### config.mk
export PLATFORM = ihp-sg13g2
export DESIGN_NAME = scientific_calculator
export DESIGN_NICKNAME = d
export VERILOG_FILES = /design/src/rtl/scientific_calculator.sv
export SDC_FILE = /design/constraint.sdc
export NUM_CORES = 1
export LEC_CHECK = 0
export BUFFER_PORTS_ARGS = -buffer_cell sg13g2_buf_2
export CAP_MARGIN = 20
export CORE_ASPECT_RATIO = 1.1
export CORE_MARGIN = 25
export CORE_UTILIZATION = 30
export DETAILED_ROUTE_END_ITERATION = 16
export HOLD_SLACK_MARGIN = 0.15
export PLACE_DENSITY = 0.51
export SETUP_SLACK_MARGIN = 0.15
export SYNTH_ARGS = -nofsm -noshare
export SYNTH_HDL_FRONTEND = slang
export SYNTH_SLANG_ARGS = --single-unit
### constraint.sdc
create_clock -name clk -period 1.4 [get_ports clk]
set_input_delay 0.07 -clock clk [delete_from_list [all_inputs] [get_ports clk]]
set_output_delay 0.07 -clock clk [all_outputs]
set_load 0.03 [all_outputs]
### src/rtl/scientific_calculator.sv
// ----------------------------------------------------------------------------
// scientific_calculator : 3-bit operand calculator, basic and scientific modes
// Rev 1.0 : initial release
// ----------------------------------------------------------------------------
`default_nettype none

module scientific_calculator (
  output logic [6:0] C,
  input  logic [2:0] A,
  input  logic [2:0] B,
  input  logic       ms,
  input  logic [2:0] op,
  input  logic       clk,
  input  logic       reset,
  input  logic       equal
);

  typedef enum logic [1:0] {
    IDLE = 2'b00,
    EXEC = 2'b01,
    DONE = 2'b10
  } state_t;

  localparam logic [6:0] C_SAT = 7'd127;

  state_t      state;
  state_t      w_next;
  logic [3:0]  mop;
  logic [2:0]  r_a;
  logic [2:0]  r_b;
  logic [3:0]  r_mop;
  logic        w_capture;
  logic        w_load_c;
  logic [6:0]  w_result;
  logic [8:0]  w_cube;
  logic [6:0]  w_a7;
  logic [6:0]  w_b7;

  assign mop  = {ms, op};
  assign w_a7 = {4'd0, r_a};
  assign w_b7 = {4'd0, r_b};
  assign w_cube = {6'd0, r_a} * {6'd0, r_a} * {6'd0, r_a};

  // Repeated multiply, clamped after every step so the accumulator never overflows
  function automatic logic [6:0] f_pow(input logic [2:0] base, input logic [2:0] ex);
    logic [13:0] acc;
    acc = 14'd1;
    for (int i = 0; i < 7; i++) begin
      if (i < int'(ex)) begin
        acc = acc * {11'd0, base};
        if (acc > 14'd127) acc = 14'd127;
      end
    end
    return acc[6:0];
  endfunction

  always_ff @(posedge clk or negedge reset) begin
    if (!reset) begin
      state <= IDLE;
      r_a   <= 3'd0;
      r_b   <= 3'd0;
      r_mop <= 4'd0;
      C     <= 7'd0;
    end else begin
      state <= w_next;
      if (w_capture) begin
        r_a   <= A;
        r_b   <= B;
        r_mop <= mop;
      end
      if (w_load_c) C <= w_result;
    end
  end

  always_comb begin
    w_next    = IDLE;
    w_capture = 1'b0;
    w_load_c  = 1'b0;
    case (state)
      IDLE: begin
        if (equal) begin
          w_capture = 1'b1;
          w_next    = EXEC;
        end
      end
      EXEC: begin
        w_load_c = 1'b1;
        w_next   = DONE;
      end
      DONE: begin
        if (equal) begin
          w_capture = 1'b1;
          w_next    = EXEC;
        end
      end
      default: w_next = IDLE;
    endcase
  end

  always_comb begin
    w_result = 7'd0;
    case (r_mop)
      4'b0000: w_result = w_a7 + w_b7;
      4'b0001: w_result = w_a7 - w_b7;
      4'b0010: w_result = w_a7 * w_b7;
      4'b0011: w_result = (r_b == 3'd0) ? C_SAT : {4'd0, r_a / r_b};
      4'b0100: w_result = (r_b == 3'd0) ? C_SAT : {4'd0, r_a % r_b};
      4'b0101: w_result = {4'd0, r_a & r_b};
      4'b0110: w_result = {4'd0, r_a | r_b};
      4'b0111: w_result = {4'd0, r_a ^ r_b};
      4'b1000: w_result = w_a7 * w_a7;
      4'b1001: w_result = (w_cube > 9'd127) ? C_SAT : w_cube[6:0];
      4'b1010: w_result = f_pow(r_a, r_b);
      4'b1011: begin
        case (r_a)
          3'd0, 3'd1: w_result = 7'd1;
          3'd2:       w_result = 7'd2;
          3'd3:       w_result = 7'd6;
          3'd4:       w_result = 7'd24;
          3'd5:       w_result = 7'd120;
          default:    w_result = C_SAT;
        endcase
      end
      4'b1100: begin
        case (r_a)
          3'd0:             w_result = 7'd0;
          3'd1, 3'd2, 3'd3: w_result = 7'd1;
          default:          w_result = 7'd2;
        endcase
      end
      4'b1101: begin
        case (r_a)
          3'd0, 3'd1: w_result = 7'd0;
          3'd2, 3'd3: w_result = 7'd1;
          default:    w_result = 7'd2;
        endcase
      end
      // 2^7 = 128 wraps to 0 in 7 bits; this op truncates rather than saturates
      4'b1110: w_result = 7'd1 << r_a;
      4'b1111: w_result = (r_a >= r_b) ? {4'd0, r_a - r_b} : {4'd0, r_b - r_a};
      default: w_result = 7'd0;
    endcase
  end

endmodule

`default_nettype wire

==> impl_metrics.toml, run 1 <==
[cells_and_area]
ff_latch_area_um2 = 949
fin_cells = 490
insertedDiodeCount = 0
post-route-cell-area_mm2 = 0.00552
layout-area-overhead-vs-synth_pct = 28.8
design.final.nets = 504
drive_gt1_frac = 0.243
fin_util = 0.403
multi_input_comb_area_mm2 = 0.00302
num-fill-cells = 926

[floorplanning]
floorplan.core_area_mm2 = 0.0137
tap-cell-count = 0
floorplan.initialDensity = 0.313
pin_count = 20
die-width_um = 164
die_area_mm2 = 0.0288
num_rows = 32
fp.dieH_um = 175

[placement]
dpl_worst_slack_ps = 32.5
cell_area_after_placement_mm2 = 0.00465
hpwlAfterDp_mm = 9.92
numPortBuffers = 19
placed_cells_incl_taps = 437
place.gp.congestion = 0.483

[outcome]
outcome = "complete, no violations"

[power_and_ir_drop]
comb_power_share = 0.496
power_density_mw_per_mm2 = 429
ir_worst_vdd_v = 0.00397
swShare = 0.374
clock_power_share = 0.114
p_int_mw = 1.48
power.net_switching_uw = 885
sequentialPowerShare = 0.390
total_power_mw = 2.37
power.static_leakage_nw = 532

[min_path]
min_from = "C[5]"
hold-path-endpoint = "C[5]"
worst_hold_path.num_cells = 2
min_path_type = "register to register"

[timing]
count_of_final_setup_violators = 0
final_critical_path_setup_slack_ps = 144
final-hold-violation-count = 0
setup_tns_final_ps = 0
timing.final.crit_share = 0.897
period_needed_ps = 1260
fin_worst_skew_ps = 5.11
maxSlewHeadroom = 0.891
achievable-frequency_mhz = 796
drv_slew = 0
tightest_slew_ps = 273
max_fanout_violation_count = 0
unrepaired_setup_endpoints_after_global_routing = "yes"
timing.hold.ws_ps = 289

[grt]
first_global_vias = 3069
gr_overflow_total = 0
number_of_antenna_violations_at_the_first_check_in_global_routing = 0
grt_pass1_wl_mm = 19.4
grt_max_degree = 9
groute.usage.overall = 0.0589

[detailed_routing]
wirelength_metal2_mm = 6.18
route.antenna.remaining_nets = 0
via_count = 3201
drt_iter0_markers = 308
detail_route.vias_per_cell = 6.53
drt_pre_antenna_iters = 4
detailroute.wirelength.metal3_mm = 5.52
metal4_length_mm = 1.19
dr.max_layer_used = "Metal5"
detail_route.drc_violations = 0
routed_wire_length_per_instance_um = 26.3
wl_mm = 12.9

[critical_path]
path_delay_family = "compound AO/OA/AOI/OAI gates"
worst-endpoint-arrival_ps = 1320
r2r.worst_path.cells = 9
start_kind = "register"
critical-path-max-stage-delay_ps = 220
rr_endpoint = "C[0]"
cp_class = "register to register"
critPathRequiredTime_ps = 1460
r2r-start = "r_b[0]"
crit_path_max_fanout = 5
combined_buffer_and_inverter_count_along_the_critical_path = 2
reg2reg_setup_slack_ps = 140
cp_cell_sequence = "buf_8 -> buf_1 -> or2_2 -> nand2_2 -> a21oi_2 -> a221oi_1 -> o21ai_1 -> nor4_2 -> a22oi_1"
critPathSlowestCell = "sg13g2_dfrbpq_2"
cp-end-kind = "register"

[synth]
leading_post_synthesis_cells_by_instance_count = "sg13g2_nand2_1 (54), sg13g2_o21ai_1 (46), sg13g2_nor2_1 (38)"
ys_seq_area_frac = 0.217
number_of_nets_produced_by_synthesis = 393
synthDistinctLibCells = 31
yosysMostFrequentCell = "sg13g2_nand2_1"
syn-cell-area_mm2 = 0.00429
synth_area_leaders = "sg13g2_dfrbpq_1 (22%), sg13g2_o21ai_1 (9.7%), sg13g2_nand2_1 (9.1%), sg13g2_a21oi_1 (7.4%), sg13g2_nor2_1 (6.4%)"
synthDominantAreaCellType = "sg13g2_dfrbpq_1"
ys.warnings.count = 1
postSynth.topFlopCell = "sg13g2_dfrbpq_1"
syn-instance-count = 380
ys_seq_elements = 19
yosysTopAreaCellShare = 0.217
postSynthAreaPerCell_um2 = 11.3

[cts]
tritoncts = "done"
clock_tree.root_cell = "sg13g2_buf_4"
clkSinkCount = 19
clkLatencyLatePin_ps = 190
ctsHtreeMaxLevel = 2
clkSlewWorstSetupHoldPaths_ps = 40
cts_made_buffers = 5
maximum_number_of_buffers_from_clock_root_to_sink = 2

[run]
drv_cap = 0
-- routing by layer --
layer	vias up	GRT usage
Metal5	-	0
Metal4	2	0.00763
Metal3	166	0.0899
Metal2	1465	0.144
Metal1	1568	-
-- area by class of cell --
cell class,count,share of cell area
multi-input cells,304,0.547
repair buffers,140,0.245
flip-flops and latches,19,0.172
inverters,21,0.0227
clock buffers,5,0.0131
clock inverters,1,0.000986
-- flip-flops by register name (all words and copies together) (netlist names) --
register,count
C,7
r_mop,4
r_a,3
r_b,3
state,2
-- power by group through the flow --
stage	clock, mW	sequential (mW)	combinational, mW
floorplan	0	0.936	0.661
global route	0.305	0.936	1.28
detailed placement	0	0.921	0.971
finish	0.269	0.925	1.18
CTS	0.286	0.919	1.02
global placement	0	0.920	0.980
-- cells by family (layout without fill, tap and decap cells) --
family / after synthesis / after routing / synth area share
XOR/XNOR: 3 / 3 / 0.0102
flip-flops: 19 / 19 / 0.217
multiplexers: 5 / 5 / 0.0212
AND/OR/NAND/NOR: 177 / 177 / 0.350
AO/OA/AOI/OAI: 119 / 119 / 0.281
buffers and inverters: 57 / 167 / 0.121
-- layout by cell type (no fill, tap or decap), types with 6 or more instances in the layout --
| master | count |
|---|---|
| sg13g2_dfrbpq_1 | 9 |
| sg13g2_buf_4 | 11 |
| sg13g2_nand3_1 | 10 |
| sg13g2_buf_1 | 69 |
| sg13g2_buf_2 | 47 |
| sg13g2_a21oi_1 | 29 |
| sg13g2_nor4_2 | 6 |
| sg13g2_a221oi_1 | 11 |
| sg13g2_inv_1 | 16 |
| sg13g2_dlygate4sd3_1 | 12 |
| sg13g2_or2_1 | 6 |
| sg13g2_nand2_1 | 47 |
| sg13g2_nand2_2 | 8 |
| sg13g2_nor2b_1 | 8 |
| sg13g2_buf_8 | 6 |
| sg13g2_nand2b_1 | 11 |
| sg13g2_inv_2 | 6 |
| sg13g2_a21oi_2 | 8 |
| sg13g2_nor2_1 | 34 |
| sg13g2_nor3_1 | 13 |
| sg13g2_a22oi_1 | 20 |
| sg13g2_nor4_1 | 6 |
| sg13g2_dfrbpq_2 | 10 |
| sg13g2_o21ai_1 | 46 |
-- worst min-delay path: stages (launching register included) --
cell and delay (ps):
sg13g2_dfrbpq_1 180, sg13g2_inv_1 30, sg13g2_a21oi_1 50
-- repair_timing --
action,in CTS,in global routing
setup buffers,2,33
endpoints found under the hold margin,14,0
hold buffers,12,0
pin swaps,1,24
endpoints found under the setup margin,7,7
resized for setup,20,66
-- how the worst max path moves through the flow --
stage	from	endpoint	slack, ps	cells past startpoint
floorplan	r_a[1]	C[3]	290	8
global placement	r_b[0]	C[2]	40	9
detailed placement	r_a[2]	C[6]	30	7
CTS	r_mop[1]	C[6]	150	7
global route	r_a[1]	C[4]	80	9
finish	r_b[0]	C[0]	140	9
Note: power is estimated with default switching activity, not from simulation.
==> run 2: changes to the inputs <==
clock period = 1.52 ns   (was 1.4 ns; I/O delays follow)
==> impl_metrics.toml, run 2 (synthesis gave the netlist of run 1 again) <==
[cts]
clkLatencyLatePin_ps = 200
cts_made_buffers = 5
clkSinkCount = 19
maximum_number_of_buffers_from_clock_root_to_sink = 2
clock_tree.root_cell = "sg13g2_buf_4"
ctsHtreeMaxLevel = 2
tritoncts = "done"
clkSlewWorstSetupHoldPaths_ps = 50

[floorplanning]
fp.dieH_um = 175
floorplan.initialDensity = 0.313
num_rows = 32
pin_count = 20
floorplan.core_area_mm2 = 0.0137
die-width_um = 164
tap-cell-count = 0
die_area_mm2 = 0.0288

[critical_path]
critPathRequiredTime_ps = 1580
crit_path_max_fanout = 8
start_kind = "register"
worst-endpoint-arrival_ps = 1390
cp_class = "register to register"
cp-end-kind = "register"

[cells_and_area]
insertedDiodeCount = 0
most-common-layout-cells = "sg13g2_nand2_1 (50), sg13g2_buf_1 (50), sg13g2_o21ai_1 (46)"
multi_input_comb_area_mm2 = 0.00293
ff_latch_area_um2 = 942
num-fill-cells = 942
largest_register = "C"
largest_reg_flops = 7
post-route-cell-area_mm2 = 0.00502
top_regs = "C (7), r_mop (4)"
layout-area-overhead-vs-synth_pct = 17.1
drive_gt1_frac = 0.177
design.final.nets = 467

[grt]
grt_max_degree = 9
grt_pass1_wl_mm = 19.6
first_global_vias = 2952
groute.usage.overall = 0.0591
gr_overflow_total = 0
number_of_antenna_violations_at_the_first_check_in_global_routing = 0

[timing]
timing.final.crit_share = 0.876
fin_worst_skew_ps = 8.56
count_of_final_setup_violators = 0
setup_tns_final_ps = 0
maxSlewHeadroom = 0.892
drv_slew = 0
unrepaired_setup_endpoints_after_global_routing = "yes"
max_fanout_violation_count = 0
tightest_slew_ps = 272
final-hold-violation-count = 0
period_needed_ps = 1330
achievable-frequency_mhz = 751

[power_and_ir_drop]
power_density_mw_per_mm2 = 410
clock_power_share = 0.124
comb_power_share = 0.465
total_power_mw = 2.06
power.static_leakage_nw = 556
sequentialPowerShare = 0.411
p_int_mw = 1.28
swShare = 0.380
ir_worst_vdd_v = 0.00708
power.net_switching_uw = 783

[detailed_routing]
detail_route.vias_per_cell = 6.76
wl_mm = 12.5
drt_iter0_markers = 271
detail_route.drc_violations = 0
metal4_length_mm = 1.01
drt_pre_antenna_iters = 4
routed_wire_length_per_instance_um = 27.6
route.antenna.remaining_nets = 0
via_count = 3063
wirelength_metal2_mm = 5.95
detailroute.wirelength.metal3_mm = 5.54

[run]
drv_cap = 0

[outcome]
outcome = "complete, no violations"

[placement]
cell_area_after_placement_mm2 = 0.00453
hpwlAfterDp_mm = 9.96
place.gp.congestion = 0.505
numPortBuffers = 19

[min_path]
min_path_type = "register to register"
run 2: changes by cell type in the layout (fill, tap and decap cells not counted), sizes merged:
| cell | change |
|---|---|
| buf | -37 |
run 2: worst max-delay path: stages (launching register included):
cell	delay, ps
sg13g2_dfrbpq_1	230
sg13g2_buf_2	150
sg13g2_nor2b_2	160
sg13g2_nand2_1	120
sg13g2_a21oi_1	90
sg13g2_nand2b_1	90
sg13g2_a221oi_1	90
sg13g2_nor4_1	190
sg13g2_a22oi_1	80
run 2: worst paths after layout:
| kind | depth (start not counted) | start | slack [ps] | endpoint |
|---|---|---|---|---|
| worst max register to register | 8 | r_a[2] | 190 | C[1] |
| worst min-delay path | 2 | C[6] | 290 | C[6] |
| max in group asynchronous | 3 | reset | 740 | C[5] |
| worst max-delay path | 8 | r_a[2] | 190 | C[1] |
| worst min register to register | 2 | C[6] | 290 | C[6] |
| min in group asynchronous | 2 | reset | 450 | r_a[1] |
run 2: cell type report:
| class | count | area share |
|---|---|---|
| Clock buffer | 5 | 0.0145 |
| Sequential cell | 19 | 0.188 |
| Multi-Input combinational cell | 304 | 0.584 |
| Timing Repair Buffer | 103 | 0.189 |
| Inverter | 21 | 0.0239 |
| Clock inverter | 1 | 0.00108 |
run 2: stage by stage:
step                setup slack (ps)  instances  hold WS, ps  utilization
floorplan                        407        380          172            -
global placement                89.3        426          235        0.331
detailed placement               140        426          240        0.331
CTS                              154        444          299        0.352
global route                    93.7        453          325        0.366
finish                           189        453          294        0.366
run 2: what timing repair did:
action                                 CTS  global route
resized for setup                        4            39
setup endpoints to repair                4             7
endpoints found under the hold margin   14             0
hold buffers                            12             0
setup buffers                            0             9
pin swaps                                0             6
run 2: metal layers:
layer	global-route usage	part of all wire
Metal5	0	0
Metal2	0.144	0.48
Metal4	0.00576	0.081
Metal3	0.0927	0.44
run 2: power by group through the flow:
| stage | Clock [mW] | Sequential [mW] | Combinational [mW] |
|---|---|---|---|
| final | 0.255 | 0.846 | 0.957 |
| after global routing | 0.285 | 0.859 | 1.05 |
| after floorplan | 0 | 0.862 | 0.609 |
| after CTS | 0.259 | 0.838 | 0.898 |
| after global placement | 0 | 0.843 | 0.878 |
| after detailed placement | 0 | 0.845 | 0.871 |
==> run 3: changes to the inputs <==
clock period = 1.7 ns   (was 1.52 ns; I/O delays follow)
==> impl_metrics.toml, run 3 (synthesis gave the netlist of run 1 again) <==
[placement]
place.gp.congestion = 0.501
placed_cells_incl_taps = 422
hpwlAfterDp_mm = 9.84
numPortBuffers = 19

[critical_path]
r2r-start = "r_a[1]"
critPathRequiredTime_ps = 1770
start_kind = "register"
worst-endpoint-arrival_ps = 1510
crit_path_max_fanout = 8
cp-end-kind = "register"
cp_class = "register to register"
startpoint = "r_a[1]"
r2r.worst_path.cells = 9

[min_path]
min_from = "C[5]"
worst_hold_path.num_cells = 2
min_path_type = "register to register"

[grt]
groute.usage.overall = 0.0573
grt_pass1_wl_mm = 19.1
first_global_vias = 2977
gr_overflow_total = 0
number_of_antenna_violations_at_the_first_check_in_global_routing = 0
grt_max_degree = 9

[detailed_routing]
drt_iter0_markers = 211
route.antenna.remaining_nets = 0
detail_route.vias_per_cell = 6.90
detail_route.drc_violations = 0
routed_wire_length_per_instance_um = 27.2
wl_mm = 12.0
via_count = 3038
drt_pre_antenna_iters = 4

[cts]
clkSinkCount = 19
tritoncts = "done"
post-cts-setup-buffers = 0
maximum_number_of_buffers_from_clock_root_to_sink = 2
clkSlewWorstSetupHoldPaths_ps = 50
ctsHtreeMaxLevel = 2
cts_made_buffers = 5
clock_tree.root_cell = "sg13g2_buf_4"
clkLatencyLatePin_ps = 190

[cells_and_area]
design.final.nets = 454
largest_register = "C"
leading_cell_type_in_the_layout_fill_and_taps_excluded = "sg13g2_nand2_1"
layout-area-overhead-vs-synth_pct = 11.5
num-fill-cells = 961
most-common-layout-cells = "sg13g2_nand2_1 (54), sg13g2_buf_1 (52), sg13g2_o21ai_1 (46)"
drive_gt1_frac = 0.0886
fin_cells = 440
top_regs = "C (7), r_mop (4)"
largest_reg_flops = 7
insertedDiodeCount = 0
fin_util = 0.349

[run]
drv_cap = 0

[power_and_ir_drop]
clock_power_share = 0.130
total_power_mw = 1.78
power.net_switching_uw = 676
sequentialPowerShare = 0.422
ir_worst_vdd_v = 0.00444
swShare = 0.380
p_int_mw = 1.10
comb_power_share = 0.448
power_density_mw_per_mm2 = 372
power.static_leakage_nw = 568

[floorplanning]
num_rows = 32
pin_count = 20
die_area_mm2 = 0.0288
floorplan.core_area_mm2 = 0.0137
die-width_um = 164
fp.dieH_um = 175
tap-cell-count = 0
floorplan.initialDensity = 0.313

[timing]
tightest_slew_ps = 261
fin_worst_skew_ps = 3.87
period_needed_ps = 1440
timing.final.crit_share = 0.847
achievable-frequency_mhz = 695
drv_slew = 0
maxSlewHeadroom = 0.896
count_of_final_setup_violators = 0
max_fanout_violation_count = 0
unrepaired_setup_endpoints_after_global_routing = "no"
final-hold-violation-count = 0
setup_tns_final_ps = 0

[outcome]
outcome = "complete, no violations"
run 3: changes by cell type in the layout (fill, tap and decap cells not counted), sizes merged:
cell	previous run	this run
buf	96	83
run 3: repair_timing:
action	4_1_cts	5_1_grt
endpoints found under the hold margin	15	0
setup endpoints to repair	0	6
resized for setup	0	4
hold buffers	12	0
run 3: power by group through the flow:
stage                     sequential [mW]  clock [mW]  combinational (mW)
after floorplan                     0.771           0               0.544
after global placement              0.757           0               0.776
after detailed placement            0.758           0               0.764
after CTS                           0.751       0.237               0.786
after global routing                0.760       0.256               0.879
final                               0.750       0.231               0.795
run 3: layer usage:
layer / vias to the layer above / wire (um) / global-route usage
Metal2: 1376 / 5600 / 0.142
Metal4: 5 / 1100 / 0.00374
Metal3: 196 / 5260 / 0.0893
Metal5: - / 25 / 0
Metal1: 1461 / - / -
run 3: path summary, 6_finish.rpt:
check                           end  slack, ps
min                            C[5]        290
min in group asynchronous    r_a[0]        480
max reg2reg                    C[3]        260
min reg2reg                    C[5]        290
max in group asynchronous  r_mop[2]        910
max                            C[3]        260
run 3: stage by stage:
| stage | instance area (um2) | setup WS [ps] | hold slack (ps) |
|---|---|---|---|
| after floorplan | 4290 | 587 | 181 |
| after global placement | 4490 | 244 | 245 |
| after detailed placement | 4490 | 278 | 249 |
| after CTS | 4770 | 255 | 297 |
| after global routing | 4780 | 157 | 321 |
| final | 4780 | 261 | 292 |
run 3: cell type report:
| type | instances | area (um2) | area share |
|---|---|---|---|
| multi-input cells | 304 | 2850 | 0.596 |
| flip-flops and latches | 19 | 931 | 0.195 |
| repair buffers | 90 | 809 | 0.169 |
| inverters | 21 | 114 | 0.0239 |
| clock buffers | 5 | 72.6 | 0.0152 |
| clock inverters | 1 | 5.44 | 0.00114 |
run 3: worst max-delay path, stage by stage, from the launching register on:
cell and delay [ps]:
sg13g2_dfrbpq_1 260, sg13g2_buf_1 170, sg13g2_buf_1 210, sg13g2_nand2b_1 120
sg13g2_or4_1 200, sg13g2_a21oi_1 100, sg13g2_a21oi_1 60, sg13g2_o21ai_1 70
sg13g2_nor4_2 60, sg13g2_a21oi_1 60
